Note: the PDK is modified. The flow below ran on ASAP7 with modified .lib files, in which the cells' delays, pin capacitances and power were randomly rescaled. The results are therefore not those of the original ASAP7. The other PDK files (.lef, .gds, wire RC) are unchanged.

==> config.mk <==
export PLATFORM = asap7
export DESIGN_NAME = data_mem_unit
export DESIGN_NICKNAME = d
export VERILOG_FILES = /design/src/rtl/data_mem_unit.sv
export SDC_FILE = /design/constraint.sdc
export NUM_CORES = 2
export LEC_CHECK = 0
export ABC_AREA = 0
export ABC_CLOCK_PERIOD_IN_PS = 960
export BUFFER_PORTS_ARGS = -buffer_cell BUFx2_ASAP7_75t_R
export CORE_MARGIN = 1.2
export CORE_UTILIZATION = 67
export CORNER = WC
export DETAILED_ROUTE_END_ITERATION = 8
export GPL_TIMING_DRIVEN = 0
export HOLD_SLACK_MARGIN = 10.0
export PLACE_DENSITY = 0.94
export RECOVER_POWER = 100
export SLEW_MARGIN = 20
export SYNTH_ARGS = -nofsm -noshare
export SYNTH_HDL_FRONTEND = slang
export SYNTH_SLANG_ARGS = --single-unit
export WC_NLDM_LIB_FILES = /design/modified/asap7sc7p5t_AO_RVT_SS_nldm_211120.lib /design/modified/asap7sc7p5t_INVBUF_RVT_SS_nldm_220122.lib /design/modified/asap7sc7p5t_OA_RVT_SS_nldm_211120.lib /design/modified/asap7sc7p5t_SIMPLE_RVT_SS_nldm_211120.lib /design/modified/asap7sc7p5t_SEQ_RVT_SS_nldm_220123.lib
==> constraint.sdc <==
# times in ps, capacitances in fF
create_clock -name clk -period 960 [get_ports clk]
set_clock_uncertainty 15 [all_clocks]
set_input_delay 288 -clock clk [delete_from_list [all_inputs] [get_ports clk]]
set_output_delay 288 -clock clk [all_outputs]
set_load 1 [all_outputs]
==> src/rtl/data_mem_unit.sv <==
// ---------------------------------------------------------------------------
// data_mem_unit
//   Data-memory stage for the accumulator datapath. Holds the data RAM and a
//   three-state access FSM (IDLE -> ACCESS -> RESP) with a configurable number
//   of wait states before the array access edge. Loads return data on
//   mem_rdata, which feeds the accumulator's memory input. Stores take their
//   data from the accumulator output.
//
// Parameters
//   DATA_W       data width (matches accumulator width)
//   ADDR_W       address width
//   DEPTH        implemented words; legal addresses 0..DEPTH-1
//   WAIT_STATES  extra ACCESS cycles before the array access edge (0..15)
//
// Ports
//   clk          rising-edge clock
//   rst_n        asynchronous active-low reset
//   req_valid    access request from control
//   req_write    1 = store, 0 = load
//   req_addr     word address
//   req_wdata    store data
//   req_ready    unit is IDLE and accepts req_valid this cycle
//   stall        high whenever the unit is not IDLE (freezes the PC)
//   mem_rdata    last load result, held between loads
//   load_done    1-cycle pulse, mem_rdata is new this cycle
//   store_done   1-cycle pulse, store completed (or discarded)
//   addr_err     1-cycle pulse alongside a done pulse when addr >= DEPTH
// ---------------------------------------------------------------------------
module data_mem_unit #(
  parameter int DATA_W      = 8,
  parameter int ADDR_W      = 8,
  parameter int DEPTH       = 256,
  parameter int WAIT_STATES = 0
) (
  input  logic              clk,
  input  logic              rst_n,
  input  logic              req_valid,
  input  logic              req_write,
  input  logic [ADDR_W-1:0] req_addr,
  input  logic [DATA_W-1:0] req_wdata,
  output logic              req_ready,
  output logic              stall,
  output logic [DATA_W-1:0] mem_rdata,
  output logic              load_done,
  output logic              store_done,
  output logic              addr_err
);

  localparam int IDX_W = (DEPTH > 1) ? $clog2(DEPTH) : 1;

  typedef enum logic [1:0] {
    IDLE   = 2'd0,
    ACCESS = 2'd1,
    RESP   = 2'd2
  } state_t;

  state_t            state;
  state_t            state_nxt;
  logic [3:0]        cnt;
  logic              op_write;
  logic [ADDR_W-1:0] op_addr;
  logic [DATA_W-1:0] op_wdata;
  logic              access_now;
  logic              op_legal;
  logic [IDX_W-1:0]  op_idx;

  logic [DATA_W-1:0] ram [DEPTH];

  function automatic logic addr_legal(input logic [ADDR_W-1:0] a);
    return (32'(a) < 32'(DEPTH));
  endfunction

  assign req_ready  = (state == IDLE);
  assign stall      = (state != IDLE);
  assign access_now = (state == ACCESS) && (cnt == 4'd0);
  assign op_legal   = addr_legal(op_addr);
  assign op_idx     = op_addr[IDX_W-1:0];

  // State register
  always_ff @(posedge clk or negedge rst_n) begin
    if (!rst_n) begin
      state <= IDLE;
    end else begin
      state <= state_nxt;
    end
  end

  // Next-state decode
  always_comb begin
    state_nxt = state;
    case (state)
      IDLE:    if (req_valid) state_nxt = ACCESS;
      ACCESS:  if (cnt == 4'd0) state_nxt = RESP;
      RESP:    state_nxt = IDLE;
      default: state_nxt = IDLE;
    endcase
  end

  // Wait counter, load result and response pulses. The pulses are set on the
  // access edge so they are registered and high for exactly the RESP cycle.
  always_ff @(posedge clk or negedge rst_n) begin
    if (!rst_n) begin
      cnt        <= 4'd0;
      mem_rdata  <= '0;
      load_done  <= 1'b0;
      store_done <= 1'b0;
      addr_err   <= 1'b0;
    end else begin
      if (state == IDLE && req_valid) begin
        cnt <= 4'(WAIT_STATES);
      end else if (state == ACCESS && cnt != 4'd0) begin
        cnt <= cnt - 4'd1;
      end
      if (access_now && !op_write) begin
        mem_rdata <= op_legal ? ram[op_idx] : '0;
      end
      load_done  <= access_now && !op_write;
      store_done <= access_now && op_write;
      addr_err   <= access_now && !op_legal;
    end
  end

  // Request capture at accept; later changes on req_* cannot reach an
  // in-flight transaction.
  always_ff @(posedge clk) begin
    if (state == IDLE && req_valid) begin
      op_write <= req_write;
      op_addr  <= req_addr;
      op_wdata <= req_wdata;
    end
  end

  // RAM write. A reset forces IDLE asynchronously, so an aborted store never
  // reaches this edge.
  always_ff @(posedge clk) begin
    if (access_now && op_write && op_legal) begin
      ram[op_idx] <= op_wdata;
    end
  end

endmodule

==> asap7_excerpts/config.mk <==
# Excerpt of asap7/config.mk
# The design's config.mk overrides what is set with ?=.
export DONT_USE_CELLS          = *x1p*_ASAP7* *xp*_ASAP7*
export DONT_USE_CELLS          += SDF* ICG*
export IO_PLACER_H             ?= M4
export IO_PLACER_V             ?= M5
export MIN_ROUTING_LAYER       ?= M2
export MIN_CLK_ROUTING_LAYER   ?= M4
export MAX_ROUTING_LAYER       ?= M7
==> asap7_excerpts/tech.lef <==
# Excerpt of asap7/lef/asap7_tech_1x_201209.lef
LAYER M1
  TYPE ROUTING ;
  DIRECTION VERTICAL ;
  PITCH 0.036 ;
  WIDTH 0.018 ;
END M1
LAYER M2
  TYPE ROUTING ;
  DIRECTION HORIZONTAL ;
  WIDTH 0.018 ;
  PITCH 0.045 0.036 ;
END M2
LAYER M3
  TYPE ROUTING ;
  DIRECTION VERTICAL ;
  PITCH 0.036 ;
  WIDTH 0.018 ;
END M3
LAYER M4
  TYPE ROUTING ;
  DIRECTION HORIZONTAL ;
  PITCH 0.048 ;
  WIDTH 0.024 ;
END M4
LAYER M5
  TYPE ROUTING ;
  DIRECTION VERTICAL ;
  PITCH 0.048 ;
  WIDTH 0.024 ;
END M5
LAYER M6
  TYPE ROUTING ;
  DIRECTION HORIZONTAL ;
  PITCH 0.064 ;
  WIDTH 0.032 ;
END M6
LAYER M7
  TYPE ROUTING ;
  DIRECTION VERTICAL ;
  PITCH 0.064 ;
  WIDTH 0.032 ;
  TYPE ROUTING ;
  DIRECTION VERTICAL ;
END M7
# Excerpt of asap7/lef/asap7sc7p5t_28_R_1x_220121a.lef
SITE asap7sc7p5t
  CLASS CORE ;
  SIZE 0.054 BY 0.270 ;
END asap7sc7p5t
==> asap7_excerpts/setRC.tcl <==
# Excerpt of asap7/setRC.tcl
# kohm/um and fF/um, for estimates until the routed wires are extracted.
set_layer_rc -layer M2 -resistance 4.62311E-02 -capacitance 1.84542E-01
set_layer_rc -layer M3 -resistance 3.63251E-02 -capacitance 1.53955E-01
set_layer_rc -layer M4 -resistance 2.03083E-02 -capacitance 1.89434E-01
set_layer_rc -layer M5 -resistance 1.93005E-02 -capacitance 1.71593E-01
set_layer_rc -layer M6 -resistance 1.18619E-02 -capacitance 1.76146E-01
set_layer_rc -layer M7 -resistance 1.25311E-02 -capacitance 1.47030E-01
set_wire_rc -signal -resistance 3.23151E-02 -capacitance 1.73323E-01
set_wire_rc -clock -resistance 5.13971E-02 -capacitance 1.44549E-01
==> asap7_excerpts/modified/cells.lib <==
/* modified .lib (not the original values) */
/* Excerpt of the modified library that the flow read. It holds, for a selection of cell families,
   the type with the most total area after synthesis. Some cells of the worst setup path after
   synthesis are included. Some of that path's arcs have their delay table, with only the index
   points near the path's slews and loads. The other tables are samples, cut to their first index
   points. Units and nominal conditions, the same in each file, are given once. Other cells,
   attributes and tables are omitted. */
/* /design/modified/asap7sc7p5t_AO_RVT_SS_nldm_211120.lib (modified) */
library (asap7sc7p5t_AO_RVT_SS_nldm_211120) {
  delay_model : table_lookup;
  capacitive_load_unit (1,ff);
  leakage_power_unit : "1pW";
  time_unit : "1ps";
  voltage_unit : "1V";
  nom_voltage : 0.63;
  lu_table_template (delay_template_7x7_x1) {
    variable_1 : input_net_transition;
    variable_2 : total_output_net_capacitance;
  }
  power_lut_template (power_template_7x7_x1) {
    variable_1 : input_transition_time;
    variable_2 : total_output_net_capacitance;
  }
  cell (AO21x1_ASAP7_75t_R) {
    area : 0.08748;
    pin (Y) {
      direction : output;
      function : "(A1 * A2) + (B)";
      timing () {
        related_pin : "A2";
        timing_sense : positive_unate;
        timing_type : combinational;
        cell_rise (delay_template_7x7_x1) {
          index_1 ("40, 80, 160");
          index_2 ("0.72, 1.44");
          values ( \
            "32.0166, 36.852", \
            "38.9295, 43.8565", \
            "48.894, 53.9758" \
          );
        }
      }
    }
    pin (A1) {
      direction : input;
      capacitance : 0.617407;
    }
    pin (A2) {
      direction : input;
      capacitance : 0.633902;
    }
    pin (B) {
      direction : input;
      capacitance : 0.634969;
    }
  }
  cell (AOI21x1_ASAP7_75t_R) {
    area : 0.11664;
    leakage_power () {
      value : 2279.05;
    }
    pin (Y) {
      direction : output;
      function : "(!A1 * !B) + (!A2 * !B)";
      internal_power () {
        related_pin : "B";
        when : "(!A1 * !A2)";
        rise_power (power_template_7x7_x1) {
          index_1 ("5, 10, 20");
          index_2 ("0.36, 0.72");
          values ( \
            "0.136443, 0.138114", \
            "0.134092, 0.134978", \
            "0.131378, 0.13225" \
          );
        }
      }
    }
    pin (A1) {
      direction : input;
      capacitance : 1.23534;
    }
    pin (A2) {
      direction : input;
      capacitance : 1.06242;
    }
    pin (B) {
      direction : input;
      capacitance : 1.27962;
    }
  }
}
/* /design/modified/asap7sc7p5t_INVBUF_RVT_SS_nldm_220122.lib (modified) */
library (asap7sc7p5t_INVBUF_RVT_SS_nldm_211120) {
  lu_table_template (delay_template_7x7_x1) {
    variable_1 : input_net_transition;
    variable_2 : total_output_net_capacitance;
  }
  cell (BUFx2_ASAP7_75t_R) {
    area : 0.0729;
    leakage_power () {
      value : 2074.49;
    }
    pin (Y) {
      direction : output;
      function : "A";
      timing () {
        related_pin : "A";
        timing_sense : positive_unate;
        timing_type : combinational;
        cell_rise (delay_template_7x7_x1) {
          index_1 ("5, 10, 20, 40, 80");
          index_2 ("2.88, 5.76, 11.52");
          values ( \
            "22.8727, 30.3114, 44.6965", \
            "24.3517, 31.7138, 46.1619", \
            "27.0812, 34.5267, 48.9181", \
            "32.3368, 39.7893, 54.1161", \
            "40.2991, 47.8492, 62.277" \
          );
        }
      }
    }
    pin (A) {
      direction : input;
      capacitance : 0.45585;
    }
  }
  cell (INVx1_ASAP7_75t_R) {
    area : 0.04374;
    leakage_power () {
      value : 643.514;
    }
    pin (Y) {
      direction : output;
      function : "!A";
      timing () {
        related_pin : "A";
        timing_sense : negative_unate;
        timing_type : combinational;
        cell_rise (delay_template_7x7_x1) {
          index_1 ("5, 10");
          index_2 ("0.72, 1.44");
          values ( \
            "7.05458, 10.3825", \
            "8.3109, 11.6618" \
          );
        }
      }
    }
    pin (A) {
      direction : input;
      capacitance : 0.526677;
    }
  }
}
/* /design/modified/asap7sc7p5t_OA_RVT_SS_nldm_211120.lib (modified) */
library (asap7sc7p5t_OA_RVT_SS_nldm_211120) {
  lu_table_template (delay_template_7x7_x1) {
    variable_1 : input_net_transition;
    variable_2 : total_output_net_capacitance;
  }
  cell (OA211x2_ASAP7_75t_R) {
    area : 0.11664;
    leakage_power () {
      value : 1997.8;
    }
    pin (Y) {
      direction : output;
      function : "(A1 * B * C) + (A2 * B * C)";
      timing () {
        related_pin : "A1";
        timing_sense : positive_unate;
        timing_type : combinational;
        cell_rise (delay_template_7x7_x1) {
          index_1 ("5, 10, 20");
          index_2 ("1.44, 2.88");
          values ( \
            "29.1321, 34.156", \
            "30.2005, 35.212", \
            "32.4807, 37.5069" \
          );
        }
      }
    }
    pin (A1) {
      direction : input;
      capacitance : 0.416317;
    }
    pin (A2) {
      direction : input;
      capacitance : 0.442891;
    }
    pin (B) {
      direction : input;
      capacitance : 0.335747;
    }
    pin (C) {
      direction : input;
      capacitance : 0.345144;
    }
  }
}
/* /design/modified/asap7sc7p5t_SIMPLE_RVT_SS_nldm_211120.lib (modified) */
library (asap7sc7p5t_SIMPLE_RVT_SS_nldm_211120) {
  lu_table_template (delay_template_7x7_x1) {
    variable_1 : input_net_transition;
    variable_2 : total_output_net_capacitance;
  }
  power_lut_template (power_template_7x7_x1) {
    variable_1 : input_transition_time;
    variable_2 : total_output_net_capacitance;
  }
  cell (AND3x1_ASAP7_75t_R) {
    area : 0.08748;
    leakage_power () {
      value : 1553.03;
    }
    pin (Y) {
      direction : output;
      function : "(A * B * C)";
      timing () {
        related_pin : "C";
        timing_sense : positive_unate;
        timing_type : combinational;
        cell_rise (delay_template_7x7_x1) {
          index_1 ("5, 10");
          index_2 ("0.72, 1.44");
          values ( \
            "18.4502, 21.6356", \
            "19.1053, 22.2899" \
          );
        }
      }
      internal_power () {
        related_pin : "C";
        rise_power (power_template_7x7_x1) {
          index_1 ("5, 10, 20");
          index_2 ("0.72, 1.44, 2.88");
          values ( \
            "0.0686553, 0.0712066, 0.0738299", \
            "0.0670169, 0.0695115, 0.0721321", \
            "0.0647346, 0.0670712, 0.0696356" \
          );
        }
      }
    }
    pin (A) {
      direction : input;
      capacitance : 0.548668;
    }
    pin (B) {
      direction : input;
      capacitance : 0.511133;
    }
    pin (C) {
      direction : input;
      capacitance : 0.510343;
    }
  }
  cell (NAND2x1_ASAP7_75t_R) {
    area : 0.08748;
    leakage_power () {
      value : 1060.7;
    }
    pin (Y) {
      direction : output;
      function : "(!A) + (!B)";
      timing () {
        related_pin : "A";
        timing_sense : negative_unate;
        timing_type : combinational;
        cell_rise (delay_template_7x7_x1) {
          index_1 ("5, 10, 20");
          index_2 ("0.72, 1.44, 2.88");
          values ( \
            "8.7558, 11.5321, 16.9678", \
            "9.71755, 12.5177, 17.976", \
            "11.7869, 14.5701, 20.0285" \
          );
        }
      }
    }
    pin (A) {
      direction : input;
      capacitance : 0.832409;
    }
    pin (B) {
      direction : input;
      capacitance : 0.832;
    }
  }
  cell (NOR2x1_ASAP7_75t_R) {
    area : 0.08748;
    leakage_power () {
      value : 1311.95;
    }
    pin (Y) {
      direction : output;
      function : "(!A * !B)";
      timing () {
        related_pin : "A";
        timing_sense : negative_unate;
        timing_type : combinational;
        cell_rise (delay_template_7x7_x1) {
          index_1 ("5, 10");
          index_2 ("0.72, 1.44");
          values ( \
            "11.1558, 14.8758", \
            "12.4614, 16.2091" \
          );
        }
      }
    }
    pin (A) {
      direction : input;
      capacitance : 1.03423;
    }
    pin (B) {
      direction : input;
      capacitance : 1.05122;
    }
  }
  cell (OR2x2_ASAP7_75t_R) {
    area : 0.08748;
    leakage_power () {
      value : 2362.32;
    }
    pin (Y) {
      direction : output;
      function : "(A) + (B)";
      timing () {
        related_pin : "A";
        timing_sense : positive_unate;
        timing_type : combinational;
        cell_rise (delay_template_7x7_x1) {
          index_1 ("5, 10, 20");
          index_2 ("1.44, 2.88");
          values ( \
            "23.5892, 28.3874", \
            "25.292, 30.0857", \
            "28.5185, 33.2999" \
          );
        }
      }
    }
    pin (A) {
      direction : input;
      capacitance : 0.397349;
    }
    pin (B) {
      direction : input;
      capacitance : 0.40893;
    }
  }
  cell (TIEHIx1_ASAP7_75t_R) {
    area : 0.04374;
    leakage_power () {
      value : 0.835105;
    }
    pin (H) {
      direction : output;
      function : "1";
    }
  }
  cell (XNOR2x2_ASAP7_75t_R) {
    area : 0.16038;
    leakage_power () {
      value : 2591.17;
    }
    pin (Y) {
      direction : output;
      function : "(A * B) + (!A * !B)";
      timing () {
        related_pin : "A";
        timing_sense : positive_unate;
        timing_type : combinational;
        when : "B";
        cell_rise (delay_template_7x7_x1) {
          index_1 ("5, 10, 20");
          index_2 ("1.44, 2.88");
          values ( \
            "26.103, 30.9203", \
            "27.1863, 32.0053", \
            "29.3214, 34.1315" \
          );
        }
      }
    }
    pin (A) {
      direction : input;
      capacitance : 0.84806;
    }
    pin (B) {
      direction : input;
      capacitance : 0.807264;
    }
  }
}
/* /design/modified/asap7sc7p5t_SEQ_RVT_SS_nldm_220123.lib (modified) */
library (asap7sc7p5t_SEQ_RVT_SS_nldm_220123) {
  lu_table_template (delay_template_7x7) {
    variable_1 : input_net_transition;
    variable_2 : total_output_net_capacitance;
  }
  power_lut_template (passive_power_template_7x1) {
    variable_1 : input_transition_time;
  }
  cell (DFFHQNx1_ASAP7_75t_R) {
    area : 0.2916;
    leakage_power () {
      value : 3022.31;
    }
    pin (QN) {
      direction : output;
      function : "IQN";
      timing () {
        related_pin : "CLK";
        timing_sense : non_unate;
        timing_type : rising_edge;
        cell_rise (delay_template_7x7) {
          index_1 ("5, 10, 20");
          index_2 ("0.72, 1.44");
          values ( \
            "60.6263, 67.3505", \
            "62.2164, 68.9361", \
            "65.455, 72.1704" \
          );
        }
      }
    }
    pin (CLK) {
      direction : input;
      capacitance : 0.522566;
      internal_power () {
        when : "(!D * !QN)";
        fall_power (passive_power_template_7x1) {
          index_1 ("5, 10");
          values ( \
            "0.38812, 0.386311" \
          );
        }
      }
    }
    pin (D) {
      direction : input;
      capacitance : 0.613929;
    }
    ff (IQN,IQNN) {
      clocked_on : "CLK";
      next_state : "!D";
    }
  }
}
The following results are with the modified .lib, not the original.
Cells and area after synthesis, for the excerpt's cell types
- cells by type (cell type ; number ; area (um^2)):
    DFFHQNx1 ; 2065 ; 602.154
    AOI21x1 ; 2075 ; 242.028
    AND3x1 ; 2084 ; 182.308
    OA211x2 ; 913 ; 106.492
    NAND2x1 ; 1166 ; 102.002
    BUFx2 ; 990 ; 72.171
    INVx1 ; 929 ; 40.634
    AO21x1 ; 153 ; 13.384
    OR2x2 ; 82 ; 7.173
    NOR2x1 ; 16 ; 1.400
    XNOR2x2 ; 1 ; 0.160
    TIEHIx1 ; 1 ; 0.044
    types not in the excerpt (24) ; 705 ; 88.603
    all cells ; 11180 ; 1458.554

Cell delays on the worst setup path before layout
OpenSTA, ideal clock, no wires.
- path kind: input -> register
- input arrival: 288.0 ps
- arc by arc (cell type ; pins ; transitions ; input slew (ps) ; fanout ; load capacitance (fF) ; cell delay (ps)):
    AND3x1 ; C->Y ; rise->rise ; 0.0 ; 2 ; 0.91 ; 18.6
    BUFx2 ; A->Y ; rise->rise ; 12.7 ; 10 ; 4.90 ; 30.3
    BUFx2 ; A->Y ; rise->rise ; 31.1 ; 10 ; 7.35 ; 41.4
    AO21x1 ; A2->Y ; rise->rise ; 44.3 ; 1 ; 0.61 ; 32.0
- data arrival time: 410.4 ps
- required time: 919.6 ps
- slack: 509.2 ps

The following results are with the modified .lib, not the original.
==> out/qor.csv <==
metric,value,unit
drt_wl_total,52.6,mm
n_antenna_cell,0,
synth_most_common_cell,AND3x1,
cts_sinks,2081,
route.m3.wl,22.5,mm
hold_class,reg2reg,
synthesis.area,1460,sq um
yosysTopAreaCellShare,41.3,%
clock.fmax,1350,MHz
drive_gt1_share,23.2,%
ys_warn_count,1,
period_needed,739,ps
drcViolationCount,0,
postSynthCellCount,11200,
vias,123000,
die_width,49.1,um
synth.area.top_cells,"DFFHQNx1 (41%), AOI21x1 (17%), AND3x1 (12%)",
worst_slack,221,ps
final_util,71.2,%
io_pins,33,
cts_tree,done,
crit_path_cell_trace,BUFx2 > BUFx2 > BUFx2 > BUFx2 > AND3x1 > BUFx2 > BUFx2 > BUFx2 > NAND2x1 > AOI21x1,
path_clk_slew,18,ps
clock_path_buffers,3,
cts_setup_buffers,0,
synth_cell_types,36,
syn-mean-instance-area,0.130,sq um
place.gp.congestion,0.765,
die-area,2410,sq um
worst_pin_slew,179,ps
htree_levels,4,
crit_slowest_cell,BUFx2,
firstDrtPassIters,7,
leakage,19800,nW
finalSetupTns,0,ps
rows,172,
power_density,3830,nW/um^2
initial_utilization,67.4,%
final-hold-violation-count,0,
synth_fa_ha_area_share,0,%
synth_ff_type,DFFHQNx1,
synth-xor-area-share,0.0110,%
cpMostUsedCell,BUFx2,
post_cts_resized,0,
rsz0062_at_grt,false,
critPathCaptureType,flop,
seq_area_frac_synth,41.7,%
final_nets,11400,
crit_type,reg2reg,
worst_ep_arrival_time,814,ps
fp.coreArea,2160,sq um
critPathMaxStageDelay,100,ps
synth_common_cells,"AND3x1 (2,084), AOI21x1 (2,075), DFFHQNx1 (2,065)",
clk_latency,123,ps
path_buf_inv,7,
m2Wirelength,11.1,mm
clockRootBuffer,BUFx16f,
top_layer,M7,
ant_nets,0,
dr_wl_m4,13.0,mm
drt-vias-per-instance,10.4,
start_kind,flop,
cp.required,1035,ps
cts_hold_buf,0,
async_flop_share,0.769,%
grt_pass1_wl,70.9,mm
dp_hpwl,38.7,mm
post-place-ws,321,ps
wl_per_cell,4.42,um
yosysTopAreaCell,DFFHQNx1,
grt_overflow,0,
grt_start_max_net_pins,23,
synth_compound_gate_area_share,28.0,%
slew_headroom,44.0,%
syn_to_final_growth,5.72,%
synthSimpleGateAreaFrac,21.6,%
cap_violations,0,
cts_buffers,130,
finalSetupViolCount,0,
dr.first_iter.drc_count,4625,
ys_seq_elements,2081,
dieHeight,49.1,um
grt_pass1_vias,104000,
period_share,76.9,%
cp_max_fo,10,
grt_usage,24.9,%
status,completed,
crit_family,buffers and inverters,
synth_comb_area_leader,compound AO/OA/AOI/OAI gates,
ir_worst_vdd,2.79,mV
maxSlewViolCount,0,
portBuffers,31,
==> power by group <==
group          total (mW)  internal [mW]  switching (mW)
clock                2.32           1.51           0.815
combinational        1.64          0.513            1.12
sequential           1.94           1.87          0.0721
==> final timing paths <==
path / end / startpoint / depth (start not counted) / slack [ps]
setup / recovery: ram[174][5]$_DFFE_PP_ / op_addr[0]$_DFFE_PP_ / 10 / 221
hold / removal: ram[239][4]$_DFFE_PP_ / ram[239][4]$_DFFE_PP_ / 1 / 53
setup reg to reg: ram[174][5]$_DFFE_PP_ / op_addr[0]$_DFFE_PP_ / 10 / 221
hold reg to reg: ram[239][4]$_DFFE_PP_ / ram[239][4]$_DFFE_PP_ / 1 / 53
max in group asynchronous: mem_rdata[3]$_DFFE_PN0P_ / rst_n / 1 / 726
min in group asynchronous: state[0]$_DFFE_PN0P_ / rst_n / 1 / 164
==> routing by layer <==
metal  vias to the layer above  GRT usage [%]
M1                       39300              -
M2                       62000           45.4
M3                       17300           46.0
M4                        3983           17.8
M5                         512           14.5
M6                          22          0.160
M7                           -          0.107
==> per-stage QoR <==
| step | cell area [sq um] | hold WS [ps] | cells | power [mW] |
|---|---|---|---|---|
| floorplan | 1460 | 51.1 | 11200 | 3.03 |
| global placement | 1470 | 52.7 | 11700 | 3.50 |
| detailed placement | 1470 | 53.1 | 11700 | 3.52 |
| CTS | 1550 | 53.2 | 11900 | 5.76 |
| global route | 1540 | 54.0 | 11900 | 5.88 |
| finish | 1540 | 52.9 | 11900 | 5.91 |
==> cells by family after synthesis <==
logic type | count (synthesis)
AND/OR/NAND/NOR | 3562
AO/OA/AOI/OAI | 3475
flip-flops | 2081
buffers and inverters | 2059
other | 2
XOR/XNOR | 1
==> area by class of cell <==
cell class | count | area, sq um
multi-input combinational | 7038 | 721
fill | 8860 | 622
sequential | 2081 | 608
buffer | 1127 | 85.2
clock buffer | 163 | 65.7
inverter | 932 | 40.8
tap | 431 | 12.6
clock inverter | 69 | 5.41
timing repair buffer | 31 | 2.26
tie | 17 | 0.744
==> registers in the layout, indices dropped and copies added (netlist names) <==
signal and count:
store_done 1, ram 2048, op_addr 8, mem_rdata 8, state 2, op_write 1, load_done 1, cnt 4
op_wdata 8
==> cell usage in the layout, fill, tap and decap left out, types with 16 or more instances in the layout <==
master / instances
OA211x2: 913
OAI21x1: 76
OR2x2: 82
DFFASRHQNx1: 16
BUFx10: 22
BUFx24: 139
NAND2x1: 1206
DFFHQNx1: 2065
OA33x2: 194
TIEHIx1: 16
AND4x1: 47
NOR2x1: 16
OR3x1: 24
AND2x2: 63
AOI21x1: 2075
INVx3: 22
BUFx2: 1056
OA21x2: 19
BUFx3: 71
AND3x1: 2084
OR4x1: 32
INVx1: 957
AO21x1: 153
Note: power is estimated with default switching activity, not from simulation.
